--- config.mk ---
export PLATFORM = asap7
export DESIGN_NAME = serial_digit_adder
export DESIGN_NICKNAME = d
export VERILOG_FILES = /design/src/rtl/serial_digit_adder_pkg.sv /design/src/rtl/serial_digit_adder_digit_adder.sv /design/src/rtl/serial_digit_adder.sv
export SDC_FILE = /design/constraint.sdc
export NUM_CORES = 1
export LEC_CHECK = 0
export BUFFER_PORTS_ARGS = -buffer_cell BUFx2_ASAP7_75t_R
export CELL_PAD_IN_SITES_DETAIL_PLACEMENT = 1
export CELL_PAD_IN_SITES_GLOBAL_PLACEMENT = 1
export CORE_MARGIN = 2.5
export CORE_UTILIZATION = 26
export CORNER = WC
export DETAILED_ROUTE_END_ITERATION = 16
export PLACE_DENSITY_LB_ADDON = 0.1
export SYNTH_ARGS = -nofsm -noshare
export SYNTH_HDL_FRONTEND = slang
export SYNTH_SLANG_ARGS = --single-unit
export TNS_END_PERCENT = 10
--- constraint.sdc ---
# times in ps, capacitances in fF
create_clock -name clk -period 1055 [get_ports clk]
set_input_delay 52.75 -clock clk [delete_from_list [all_inputs] [get_ports clk]]
set_output_delay 52.75 -clock clk [all_outputs]
set_load 3 [all_outputs]
--- src/rtl/serial_digit_adder_pkg.sv ---
// Shared types and elaboration helpers for the digit-serial adder.
// The state enum and sizing functions are used by the top level.
package serial_digit_adder_pkg;

  typedef enum logic [1:0] {
    ST_IDLE = 2'd0,
    ST_RUN  = 2'd1,
    ST_DONE = 2'd2
  } state_e;

  function automatic int calc_ndig(input int width, input int digit);
    return width / digit;
  endfunction

  // A single-digit configuration still needs a 1-bit counter to keep widths legal.
  function automatic int calc_cnt_w(input int ndig);
    return (ndig > 1) ? $clog2(ndig) : 1;
  endfunction

endpackage

--- src/rtl/serial_digit_adder_digit_adder.sv ---
// Combinational DIGIT-bit ripple slice built from full adders.
// Cmsb exposes the carry into the top bit so the caller can form signed overflow.
module fulladder (
  input  logic a,
  input  logic b,
  input  logic ci,
  output logic s,
  output logic co
);
  assign s  = a ^ b ^ ci;
  assign co = (a & b) | (ci & (a ^ b));
endmodule

module digit_adder #(
  parameter int DIGIT = 4
) (
  input  logic [DIGIT-1:0] A,
  input  logic [DIGIT-1:0] B,
  input  logic             Cin,
  output logic [DIGIT-1:0] S,
  output logic             Co,
  output logic             Cmsb
);
  logic [DIGIT:0] c;

  assign c[0] = Cin;

  for (genvar i = 0; i < DIGIT; i++) begin : g_fa
    fulladder u_fa (
      .a  (A[i]),
      .b  (B[i]),
      .ci (c[i]),
      .s  (S[i]),
      .co (c[i+1])
    );
  end

  assign Co   = c[DIGIT];
  assign Cmsb = c[DIGIT-1];
endmodule

--- src/rtl/serial_digit_adder.sv ---
// Digit-serial WIDTH-bit adder: one DIGIT-wide slice per clock through a registered carry,
// with valid/ready handshakes on both operand and result sides.
module serial_digit_adder
  import serial_digit_adder_pkg::*;
#(
  parameter int WIDTH = 16,
  parameter int DIGIT = 4
) (
  input  logic             clk,
  input  logic             rst_n,
  input  logic             in_valid,
  output logic             in_ready,
  input  logic [WIDTH-1:0] A,
  input  logic [WIDTH-1:0] B,
  input  logic             Cin,
  output logic             out_valid,
  input  logic             out_ready,
  output logic [WIDTH-1:0] S,
  output logic             Co,
  output logic             Ov
);

  localparam int NDIG = calc_ndig(WIDTH, DIGIT);
  localparam int CW   = calc_cnt_w(NDIG);
  localparam logic [CW-1:0] LAST_DIG = CW'(NDIG - 1);

  if ((DIGIT < 1) || (DIGIT > WIDTH) || ((WIDTH % DIGIT) != 0)) begin : g_bad_params
    $error("serial_digit_adder: WIDTH must be a positive multiple of DIGIT");
  end

  state_e           state_q, state_d;
  logic [WIDTH-1:0] a_q, a_d;
  logic [WIDTH-1:0] b_q, b_d;
  logic [WIDTH-1:0] s_q, s_d;
  logic             carry_q, carry_d;
  logic [CW-1:0]    cnt_q, cnt_d;
  logic             co_q, co_d;
  logic             ov_q, ov_d;

  logic [DIGIT-1:0] dig_sum;
  logic             dig_co;
  logic             dig_cmsb;
  logic [WIDTH-1:0] s_shift;

  digit_adder #(.DIGIT(DIGIT)) u_digit (
    .A    (a_q[DIGIT-1:0]),
    .B    (b_q[DIGIT-1:0]),
    .Cin  (carry_q),
    .S    (dig_sum),
    .Co   (dig_co),
    .Cmsb (dig_cmsb)
  );

  // New digits enter at the top so after NDIG steps digit 0 sits at the bottom.
  if (NDIG == 1) begin : g_one_digit
    assign s_shift = dig_sum;
  end else begin : g_multi_digit
    assign s_shift = {dig_sum, s_q[WIDTH-1:DIGIT]};
  end

  always_comb begin
    state_d = state_q;
    a_d     = a_q;
    b_d     = b_q;
    s_d     = s_q;
    carry_d = carry_q;
    cnt_d   = cnt_q;
    co_d    = co_q;
    ov_d    = ov_q;
    case (state_q)
      ST_IDLE: begin
        if (in_valid) begin
          a_d     = A;
          b_d     = B;
          carry_d = Cin;
          cnt_d   = '0;
          state_d = ST_RUN;
        end else begin
          state_d = ST_IDLE;
        end
      end
      ST_RUN: begin
        a_d     = a_q >> DIGIT;
        b_d     = b_q >> DIGIT;
        s_d     = s_shift;
        carry_d = dig_co;
        cnt_d   = cnt_q + CW'(1);
        if (cnt_q == LAST_DIG) begin
          co_d    = dig_co;
          ov_d    = dig_cmsb ^ dig_co;
          state_d = ST_DONE;
        end else begin
          state_d = ST_RUN;
        end
      end
      ST_DONE: begin
        if (out_ready) begin
          state_d = ST_IDLE;
        end else begin
          state_d = ST_DONE;
        end
      end
      default: state_d = ST_IDLE;
    endcase
  end

  always_ff @(posedge clk or negedge rst_n) begin
    if (!rst_n) begin
      state_q <= ST_IDLE;
      a_q     <= '0;
      b_q     <= '0;
      s_q     <= '0;
      carry_q <= 1'b0;
      cnt_q   <= '0;
      co_q    <= 1'b0;
      ov_q    <= 1'b0;
    end else begin
      state_q <= state_d;
      a_q     <= a_d;
      b_q     <= b_d;
      s_q     <= s_d;
      carry_q <= carry_d;
      cnt_q   <= cnt_d;
      co_q    <= co_d;
      ov_q    <= ov_d;
    end
  end

  assign in_ready  = (state_q == ST_IDLE);
  assign out_valid = (state_q == ST_DONE);
  assign S         = s_q;
  assign Co        = co_q;
  assign Ov        = ov_q;

endmodule

== Word level (Yosys, flattened, before mapping) ==
Cells that the tools add are included.
Operators by class
  multiplexer cells: 12
  $add $sub $neg: 1
  bitwise logic cells: 21
  reduce and logical (&&, ||, !) cells: 4
  equality and inequality tests: 4
Operators by type and width (number)
  one-hot mux 16 bit (2 select lines): 2
  2-to-1 mux 16 bit: 2
  XOR 1 bit: 9
  bitwise AND 1 bit: 8
  2-to-1 mux 2 bit: 3
  one-hot mux 2 bit (3 select lines): 1
  equality test 2 bit, second input constant: 2
  OR 1 bit: 4
  one-hot mux 2 bit (2 select lines): 1
  AND reduction 2 bit: 2
  adder 2 x 1 -> 2 bit, second input constant: 1
  equality test 2 x 1 -> 1 bit, second input constant: 1
  zero test 2 bit: 1
  2-to-1 mux 1 bit: 2
  != test 2 bit, second input constant: 1
  one-hot mux 1 bit (2 select lines): 1
  nonzero test 2 bit: 1
Word-level totals
  bits of input ports: 37
  word-level logic and storage cells: 50
  register bits after elaboration: 55
  output and inout bits: 20

== Depth between registers and ports, before layout ==
Gate-level depths: netlist of run 1.
  word-level depth: 10
  gate-level depth with buffers: 9
  gate-level depth less buffers: 9

== Modules after synthesis ==
A second synthesis of run 1 with hierarchy kept.
Second synthesis, totals
  cells, all modules: 269
  area total of the unflattened synthesis: 40.722 µm²
Modules (own cells, without submodules)
  serial_digit_adder: area an instance 39.322 µm², times used 1, seq. area each 20.849 µm², cells each 257
  fulladder: area an instance 0.350 µm², times used 4, seq. area each 0.000 µm², cells each 3

== Worst setup path after synthesis of run 1 ==
Ideal clock, no wire load.
  kind: reg-to-reg
  start point: register a_q[0]
  end point: register s_q[15], in the netlist S[15]
  path buffers: 0
  clock period less this slack: 447.2 ps
  stages on the path, launching flop included: 10
  required time: 1020.1 ps
  setup time: 34.9 ps
  path slack: 607.8 ps
  arrival time: 412.3 ps
  cell sequence: DFFASRHQNx1 INVx1 FAx1 INVx1 FAx1 FAx1 INVx1 FAx1 AND3x1 AO21x1
Between the ends
  cells in the longest elaborated chain, start to end: 8
  elaborated cells between the ends (all ways): 9
  those cells by class: bitwise (9)
RTL lines
  start, declared: line serial_digit_adder.sv:32  | logic [WIDTH-1:0] a_q, a_d;
  start signal, assigned: line serial_digit_adder.sv:110  | a_q <= '0;
  start signal, assigned: line serial_digit_adder.sv:119  | a_q <= a_d;
  XOR 1 bit: line serial_digit_adder_digit_adder.sv:11  | assign co = (a & b) | (ci & (a ^ b));
  bitwise AND 1 bit: line serial_digit_adder_digit_adder.sv:11
  OR 1 bit *: line serial_digit_adder_digit_adder.sv:11
  bitwise AND 1 bit *: line serial_digit_adder_digit_adder.sv:11
  OR 1 bit *: line serial_digit_adder_digit_adder.sv:11
  bitwise AND 1 bit *: line serial_digit_adder_digit_adder.sv:11
  OR 1 bit *: line serial_digit_adder_digit_adder.sv:11
  XOR 1 bit *: line serial_digit_adder_digit_adder.sv:10  | assign s = a ^ b ^ ci;
  named net u_digit.g_fa[3].u_fa.s: line serial_digit_adder_digit_adder.sv:7  | output logic s,
  end signal, assigned: line serial_digit_adder.sv:112  | s_q <= '0;
  end signal, assigned: line serial_digit_adder.sv:121  | s_q <= s_d;
  end, declared: line serial_digit_adder.sv:34  | logic [WIDTH-1:0] s_q, s_d;
Mark *: on every way through the listed nets, which the timed path passes. The rest lies on a longest branch.
A chain may end at the register's enable or synchronous reset.

== Final worst setup path of run 1 ==
  start point: register state_q[1]
  end point: output port out_valid
Between the ends
  cells in the longest elaborated chain, start to end: 1
RTL lines
  start, declared: line serial_digit_adder.sv:31  | state_e state_q, state_d;
  start signal, assigned: line serial_digit_adder.sv:118  | state_q <= state_d;
  equality test 2 bit: line serial_digit_adder.sv:130  | assign out_valid = (state_q == ST_DONE);
  end, declared: line serial_digit_adder.sv:16  | output logic out_valid,
No other way between the ends.

==> run summary, run 1 <==
### Clock network
• Max Buffers Root-to-Sink: 2
• number of H-tree levels: 2
• clock tree from TritonCTS: built
• Skew-Pair Late Insertion Delay: 86 ps
• cell at the root of the clock tree: BUFx4
• clock sink count: 55
• clk slew on worst S/H paths: 41 ps
• number of clock buffers inserted by TritonCTS: 5
• post-cts repair resize count: 0

### STA
• Total Negative Setup Slacks: 0 ps
• Slew Limit Headroom: 34.4%
• pins over their slew limit: 0
• final worst path period share: 62.7%
• Final min period: 661 ps
• setup skew after layout: 6.50 ps
• maximum clock frequency: 1510 MHz
• number of setup violations in the final report: 0
• RSZ-0062 raised after global routing: no
• hold slack final: 0.424 ps
• actual slew at the worst max-slew pin: 210 ps
• number of hold-slack violations in the final timing report: 0

### Final layout
• post-route standard cell area excluding fillers: 48.3 um^2
• total number of nets in the final design: 399
• number of standard cells in the layout, taps in and fillers out: 446
• antenna fix cells: 0
• fillcell total: 807
• fraction of final layout cells sized beyond drive strength 1: 30.4%
• most used cells in the layout excluding fill and tap cells: 68 x BUFx2, 56 x INVx1, 55 x DFFASRHQNx1, 55 x TIEHIx1, 18 x AND3x1
• signed area change from the synthesized netlist to the final layout: 22.1%
• most common cell after layout, fill and taps aside: BUFx2

### Worst setup path
• CP Data Required Time: 1002 ps
• depth of the worst register-to-register path: 4
• startpoint type of the worst setup path: register
• worst-path maximum fanout: 31
• crit path kind: register to output port
• crit path capture type: output port
• signal arrival time at the worst endpoint: 609 ps

### Synth
• Post-Syn Instances: 254
• Syn Std Cell Area: 39.5 um^2
• prevailing post-synth register cell: DFFASRHQNx1
• fraction of synthesis flops using an asynchronous set or reset pin: 100%
• post-synthesis sequential area ratio: 52.7%
• library cells used by synthesis: 25
• syn_area_per_cell: 0.156 um^2
• flip-flop and latch count after synthesis: 55
• synthesis warning total: 1

### GRT
• global-route usage over all layers: 3.64%
• first-pass GRT wire length: 1380 um
• leftover overflow at the end of global routing: 0
• pin count of the biggest net entering global routing: 34
• number of global-route vias before repair: 2428

### Placed design
• input/output buffers: 56
• number of cells after detailed placement: 429
• post-detailed-placement half-perimeter wirelength: 659 um
• Post-DP Area: 46.6 um^2
• GP Congestion: 0.516

### Drt
• routed vias: 2601
• count of unresolved DRC violations after routing: 0
• 1st-pass router iterations: 3
• wire length per cell: 2.02 um
• number of nets with antenna violations after routing: 0
• count of routing violations after the opening detailed-route iteration: 58
• detailed-route wire length: 901 um
• via density per instance: 5.83

### Outcome
• result of the run: finished, final reports clean

### Hold path
• type of the most critical hold path: input pin to async pin

### Floorplan
• total number of placement rows: 44
• I/O pins: 57
• DIE HEIGHT: 17.3 um
• die area: 300 um^2
• initial core utilization: 27.1%
• Chip Width: 17.3 um
• placeable core area: 146 um^2

### Pwr
• pwr/cell area: 5010 nW/um^2
• Max VDD drop: 0.799 mV
• leakage power figure: 0.376 uW

### Job
• Maximum Capacitance Violations: 0

layer usage:
metal	vias to the layer above	GRT usage, %	wire length [um]	part of all wire, %
M1	991	-	-	-
M2	1472	8.37	389	43
M3	102	6.26	385	43
M4	36	1.71	69	7.7
M5	0	1.61	56	6.2
M6	0	0	0	0
M7	-	0	0	0
power by group:
group	internal (uW)	switching [uW]	total, uW
combinational	57.4	63.4	121
sequential	79.2	14.7	94.0
clock	12.3	14.2	26.6
worst paths after layout:
check	startpoint	end	slack, ps
min in group clk	out_ready	state_q[1]	19
setup reg to reg	state_q[0]	a_q[13]	492
setup / recovery	state_q[1]	out_valid	394
hold / removal	rst_n	S[3]	0.4
hold reg to reg	S[13]	S[13]	85
max in group asynchronous	rst_n	state_q[0]	883
area by class of cell:
cell class	instances	area, um^2	area share (%)
Sequential cell	55	20.8	43.2
Inverter	57	2.52	5.23
Timing Repair Buffer	69	5.04	10.5
Tap cell	88	2.57	5.32
Clock buffer	7	0.889	1.84
Tie cell	55	2.41	4.98
Multi-Input combinational cell	115	14.0	29.0
synthesized netlist by cell type, types with 2 or more instances:
cell type | count | area, um^2
NAND2x1 | 3 | 0.262
AND2x2 | 5 | 0.437
AND3x1 | 18 | 1.57
AO22x1 | 13 | 1.71
BUFx2 | 18 | 1.31
BUFx6f | 2 | 0.292
OR3x1 | 13 | 1.14
OA21x2 | 13 | 1.33
AOI221x1 | 12 | 2.45
AOI21x1 | 2 | 0.233
BUFx3 | 6 | 0.525
INVx1 | 56 | 2.45
AO32x1 | 8 | 0.933
AO21x1 | 5 | 0.437
AO22x2 | 13 | 1.90
FAx1 | 4 | 0.816
DFFASRHQNx1 | 55 | 20.8
worst max-delay path, stage by stage (launching register included):
cell	delay [ps]
DFFASRHQNx1	179
BUFx2	133
INVx1	104
AND2x2	61
BUFx2	39
stage by stage:
stage / power, uW / utilization [%] / worst slack (ps)
floorplan: 200 / - / 608
global placement: 218 / 32.0 / 497
detailed placement: 219 / 32.0 / 486
CTS: 246 / 33.1 / 387
global route: 255 / 33.1 / 364
finish: 242 / 33.1 / 394
sequential cells by signal (all words and copies together), names as in the netlist:
name,cells
a_q,16
S,16
state_q,2
b_q,16
carry_q,1
Ov,1
cnt_q,2
Co,1
cells by family after synthesis:
logic type | count (synthesis) | synth area share (%)
buffers and inverters | 83 | 11.8
AOI/OAI and AO/OA | 68 | 23.4
DFF | 55 | 52.7
and+or+nand+nor | 42 | 9.52
adders and majority gates | 4 | 2.07
xor gates and xnor gates | 1 | 0.406
other | 1 | 0.111
timing repair:
item | CTS | global route
setup endpoints to repair | 0 | 0
hold endpoints to repair | 38 | 0
hold buffers | 10 | 0
setup buffers | 0 | 0
(Power assumes the default switching activity.)
==> run 2, diff against run 1 <==
--- a/config.mk
+++ b/config.mk
@@ -5,6 +5,7 @@
 export SDC_FILE = /design/constraint.sdc
 export NUM_CORES = 1
 export LEC_CHECK = 0
+export ABC_AREA = 1
 export BUFFER_PORTS_ARGS = -buffer_cell BUFx2_ASAP7_75t_R
 export CELL_PAD_IN_SITES_DETAIL_PLACEMENT = 1
 export CELL_PAD_IN_SITES_GLOBAL_PLACEMENT = 1
==> constraint.sdc (replaced) <==
# times in ps, capacitances in fF
create_clock -name clk -period 668 [get_ports clk]
set_input_delay 33.4 -clock clk [delete_from_list [all_inputs] [get_ports clk]]
set_output_delay 33.4 -clock clk [all_outputs]
set_load 3 [all_outputs]
==> run summary, run 2 <==
### GRT
• leftover overflow at the end of global routing: 0
• pin count of the biggest net entering global routing: 36
• first-pass GRT wire length: 1650 um
• number of global-route vias before repair: 3140
• global-route usage over all layers: 3.82%

### STA
• final worst path period share: 77.5%
• number of hold-slack violations in the final timing report: 0
• number of setup violations in the final report: 0
• Slew Limit Headroom: 26.4%
• hold slack final: 6.09 ps
• actual slew at the worst max-slew pin: 236 ps
• pins over their slew limit: 0
• setup skew after layout: 7.16 ps
• Final min period: 518 ps
• maximum clock frequency: 1930 MHz
• RSZ-0062 raised after global routing: no
• Total Negative Setup Slacks: 0 ps

### Drt
• number of nets with antenna violations after routing: 0
• count of routing violations after the opening detailed-route iteration: 85
• 1st-pass router iterations: 2
• count of unresolved DRC violations after routing: 0
• wire length per cell: 1.72 um
• routed wire length on M3: 456 um
• DR WL M4: 56 um
• detailed-route wire length: 1020 um
• detailed-routing wirelength on M2: 474 um
• routed vias: 3128
• via density per instance: 5.27
• top metal layer carrying routed signals: M5

### Floorplan
• placeable core area: 171 um^2
• I/O pins: 57
• Chip Width: 18.3 um
• die area: 334 um^2
• initial core utilization: 26.7%
• total number of placement rows: 48
• DIE HEIGHT: 18.3 um

### Synth
• prevailing post-synth register cell: DFFASRHQNx1
• leading cell type by number of instances after synthesis: INVx1
• most common library cells after synthesis: 57 x INVx1, 55 x DFFASRHQNx1, 52 x NAND2x1
• Post-Syn Instances: 321
• synthesis warning total: 1
• library cells used by synthesis: 20
• fraction of synthesis flops using an asynchronous set or reset pin: 100%
• top area cells in the synthesized netlist: DFFASRHQNx1 46%, NAND2x1 9.9%, NAND3x1 8.8%, NOR2x1 8.4%, OAI21x1 7.1%
• flip-flop and latch count after synthesis: 55
• Syn Std Cell Area: 45.8 um^2
• area share of the largest cell type after synthesis: 45.5%
• syn_area_per_cell: 0.143 um^2
• post-synthesis sequential area ratio: 45.5%
• Synth area leader: DFFASRHQNx1

### Pwr
• leakage power figure: 0.487 uW
• pwr/cell area: 8270 nW/um^2
• Max VDD drop: 2.10 mV

### Worst setup path
• origin of the critical flop-to-flop path: a_q[0]
• worst setup slack for register-to-register paths: 150 ps
• worst-path maximum fanout: 3
• CP Data Required Time: 724 ps
• crit path kind: register to register
• signal arrival time at the worst endpoint: 574 ps
• worst reg2reg path endpoint: Ov
• crit path capture type: register
• depth of the worst register-to-register path: 9
• startpoint type of the worst setup path: register

### Placed design
• number of cells after detailed placement: 515
• GP Congestion: 0.511
• input/output buffers: 56
• post-detailed-placement half-perimeter wirelength: 730 um

### Clock network
• Skew-Pair Late Insertion Delay: 89 ps
• clk slew on worst S/H paths: 48 ps
• cell at the root of the clock tree: BUFx4
• clock sink count: 55
• number of buffers inserted to repair setup after CTS: 0
• number of hold-repair buffers added at the cts stage: 71
• number of H-tree levels: 2
• Max Buffers Root-to-Sink: 2
• number of clock buffers inserted by TritonCTS: 5
• clock tree from TritonCTS: built

### Final layout
• total number of nets in the final design: 538
• most used cells in the layout excluding fill and tap cells: 127 x BUFx2, 57 x INVx1, 55 x DFFASRHQNx1, 55 x TIEHIx1, 52 x NAND2x1
• antenna fix cells: 0
• number of standard cells in the layout, taps in and fillers out: 594
• signed area change from the synthesized netlist to the final layout: 30.8%
• most common cell after layout, fill and taps aside: BUFx2
• fraction of final layout cells sized beyond drive strength 1: 30.1%
• fin util: 34.9%

### Hold path
• type of the most critical hold path: input pin to async pin

### Outcome
• result of the run: finished, final reports clean

### Job
• Maximum Capacitance Violations: 0

## run 2: cell types whose count changed after synthesis, sizes merged, moves of 18 or more
cell	change
NAND3	+25
NAND2	+52
AND3	-18
NOR2	+43
AO22	-25
OAI21	+27
## run 2: worst max path at each step
stage                      start  endpoint  slack, ps  cells after the start
final                     a_q[0]        Ov        150                      9
after global routing      a_q[0]        Ov        125                      9
after CTS                 a_q[0]        Ov        149                      9
after detailed placement  a_q[0]        Ov        156                      9
after global placement    a_q[0]        Ov        163                      9
after floorplan           a_q[0]        Ov        180                      9
## run 2: cells by family (layout without fill, tap and decap cells)
group                    after synthesis  after routing  share of synthesized area, %
AO/OA/AOI/OAI                         58             58                          14.3
XOR/XNOR                               2              2                         0.700
adder cells (fa/ha/maj)                4              4                          1.78
buffers and inverters                 75            198                          9.17
flip-flops                            55             55                          45.5
other                                  1             55                        0.0955
AND/OR/NAND/NOR                      126            126                          28.4
## run 2: layout make-up
cell class | count | area, um^2
Clock buffer | 6 | 0.583
Clock inverter | 2 | 0.146
Fill cell | 1034 | 112
Inverter | 58 | 2.60
Multi-Input combinational cell | 190 | 20.7
Sequential cell | 55 | 20.8
Tap cell | 96 | 2.80
Tie cell | 55 | 2.41
Timing Repair Buffer | 132 | 9.83
## run 2: critical path, cell delays in order, from the launching register on
cell         delay, ps
DFFASRHQNx1         94
INVx1               40
FAx1                39
INVx1               27
FAx1                36
FAx1                55
INVx1               33
FAx1                69
XNOR2x2             73
OAI21x1             19
## run 2: metrics by stage
step,instance area [um^2],setup slack [ps],total power (uW)
finish,59.9,150,496
global route,59.9,125,527
CTS,59.9,149,506
detailed placement,53.9,156,462
global placement,53.9,163,461
floorplan,48.2,180,423
## run 2: metal layers
metal | vias up | GRT usage [%]
M7 | - | 0
M6 | 0 | 0
M5 | 0 | 1.31
M4 | 29 | 1.39
M3 | 86 | 7.05
M2 | 1745 | 8.86
M1 | 1268 | -
## run 2: report_power, final
| part | switching [uW] | internal [uW] |
|---|---|---|
| registers | 27.7 | 129 |
| clock network | 25.1 | 12.8 |
| logic | 181 | 119 |
==> run 3, diff against run 2 <==
--- a/config.mk
+++ b/config.mk
@@ -5,7 +5,7 @@
 export SDC_FILE = /design/constraint.sdc
 export NUM_CORES = 1
 export LEC_CHECK = 0
-export ABC_AREA = 1
+export ABC_AREA = 0
 export BUFFER_PORTS_ARGS = -buffer_cell BUFx2_ASAP7_75t_R
 export CELL_PAD_IN_SITES_DETAIL_PLACEMENT = 1
 export CELL_PAD_IN_SITES_GLOBAL_PLACEMENT = 1
==> constraint.sdc (replaced) <==
# times in ps, capacitances in fF
create_clock -name clk -period 500 [get_ports clk]
set_input_delay 25 -clock clk [delete_from_list [all_inputs] [get_ports clk]]
set_output_delay 25 -clock clk [all_outputs]
set_load 3 [all_outputs]
==> run summary, run 3 (synthesized netlist as in run 1, its figures left out) <==
### STA
• maximum clock frequency: 2130 MHz
• Final min period: 470 ps
• number of hold-slack violations in the final timing report: 0
• number of setup violations in the final report: 0
• Slew Limit Headroom: 46.5%
• setup skew after layout: 6.37 ps
• final worst path period share: 94.1%
• RSZ-0062 raised after global routing: yes
• hold slack final: 14.1 ps
• actual slew at the worst max-slew pin: 171 ps
• pins over their slew limit: 0
• Total Negative Setup Slacks: 0 ps

### Final layout
• most used cells in the layout excluding fill and tap cells: 110 x BUFx2, 55 x DFFASRHQNx1, 55 x TIEHIx1, 55 x INVx1, 18 x AND3x1
• signed area change from the synthesized netlist to the final layout: 30.4%
• total number of nets in the final design: 442
• Register Area: 20.8 um^2
• combined area of the multi-input logic cells: 14.0 um^2
• most common cell after layout, fill and taps aside: BUFx2
• fraction of final layout cells sized beyond drive strength 1: 38.3%
• fin util: 35.4%
• post-route standard cell area excluding fillers: 51.5 um^2
• fillcell total: 880
• antenna fix cells: 0

### GRT
• global-route usage over all layers: 3.94%
• number of global-route vias before repair: 2780
• leftover overflow at the end of global routing: 0
• pin count of the biggest net entering global routing: 39
• first-pass GRT wire length: 1490 um

### Worst setup path
• timing startpoint of the critical path: a_q[0]
• slowest cell on the critical path: DFFASRHQNx1
• most frequent cell on the critical path: FAx1
• startpoint type of the worst setup path: register
• worst reg2reg path endpoint: S[15]
• kind of cell with the highest combined delay on the critical path: adder cells
• crit path kind: register to register
• CP Data Required Time: 562 ps
• depth of the worst register-to-register path: 9
• worst-path maximum fanout: 3
• cell-by-cell trace of the critical path: INVx2, FAx1, INVx1, FAx1, FAx1, INVx1, FAx1, AND3x1, AO21x1
• buffer and inverter count on the worst path: 3
• crit path capture type: register
• worst setup slack for register-to-register paths: 30 ps
• signal arrival time at the worst endpoint: 532 ps
• origin of the critical flop-to-flop path: a_q[0]
• slowest cell delay on critical path: 95 ps

### Hold path
• Worst Hold Path EP: b_q[8]
• type of the most critical hold path: input pin to register
• count of cells along the worst hold path: 4
• beginning of the worst hold path: B[8]

### Placed design
• Post-DP Area: 46.9 um^2
• input/output buffers: 56
• GP Congestion: 0.507
• post-detailed-placement half-perimeter wirelength: 650 um

### Clock network
• clk slew on worst S/H paths: 45 ps
• clock sink count: 55
• cell at the root of the clock tree: BUFx4
• number of H-tree levels: 2
• Skew-Pair Late Insertion Delay: 88 ps
• number of clock buffers inserted by TritonCTS: 5
• clock tree from TritonCTS: built
• Max Buffers Root-to-Sink: 2

### Pwr
• net switching power: 200 uW
• post-layout total power: 520 uW
• internal power: 319 uW
• pwr/cell area: 10100 nW/um^2
• leakage power figure: 0.421 uW
• fraction of power consumed by the clock network: 11.1%
• switching share of power: 38.5%
• Logic pwr share: 51.7%
• Max VDD drop: 1.86 mV
• sequential power share: 37.1%

### Drt
• number of nets with antenna violations after routing: 0
• count of unresolved DRC violations after routing: 0
• 1st-pass router iterations: 3
• detailed-route wire length: 970 um
• count of routing violations after the opening detailed-route iteration: 47
• wire length per cell: 1.98 um
• routed vias: 2766
• via density per instance: 5.64

### Job
• Maximum Capacitance Violations: 0

### Floorplan
• placeable core area: 146 um^2
• total number of placement rows: 44
• initial core utilization: 27.1%
• I/O pins: 57
• DIE HEIGHT: 17.3 um
• Chip Width: 17.3 um
• die area: 300 um^2

### Outcome
• result of the run: finished, final reports clean

## run 3: changes by cell type in the layout (fill, tap and decap cells not counted), sizes merged, moves of 3 or more
cell / change
AO32: +8
NOR2: -43
OAI21: -27
AOI221: +12
NAND3: -25
OR3: +13
BUF: -19
AO22: +25
NAND2: -52
OA21: +11
AND3: +18
AND2: +3
OAI22: -9
AO21: -11
## run 3: stage by stage
stage | worst slack (ps) | std cells
3_3_place_gp | 30.5 | 432
4_1_cts | 17.2 | 489
6_report | 29.6 | 490
3_5_place_dp | 20.3 | 432
5_1_grt | -1.19 | 490
2_1_floorplan | 52.8 | 308
## run 3: how the worst max path moves through the flow
stage,endpoint,slack (ps),cells past startpoint
6_report,S[15],30,9
5_1_grt,S[15],-1,9
4_1_cts,S[15],17,9
3_5_place_dp,S[15],20,9
3_3_place_gp,S[15],30,9
2_1_floorplan,S[15],53,9
## run 3: what timing repair did
action / 4_1_cts / 5_1_grt
hold buffers: 49 / 0
setup buffers: 0 / 1
endpoints found under the setup margin: 0 / 1
hold endpoints to repair: 80 / 0
## run 3: power groups by stage
stage                     Clock (uW)  Combinational (uW)  Sequential, uW
after floorplan                    0                 232             191
after global placement             0                 266             197
after detailed placement           0                 267             197
after CTS                       60.3                 273             194
after global routing            63.1                 288             196
final                           57.9                 269             193
## run 3: worst min-delay path: cells and delay by family
family,cells,cell delay [ps]
AO/OA/AOI/OAI,2,57
buffers and inverters,2,49
## run 3: routing by layer
layer,global-route usage (%),wire length [um],up-vias
M1,-,-,1078
M2,8.43,398,1547
M3,7.56,456,105
M4,1.84,68,36
M5,1.39,46,0
M6,0,0,0
M7,0,0,-
## run 3: final cells by class
type,count,area share [%]
clock buffers,7,1.67
well taps,88,4.98
multi-input cells,115,27.1
repair buffers,112,16.0
inverters,57,4.92
flip-flops and latches,55,40.5
tie cells,55,4.67
clock inverters,1,0.170
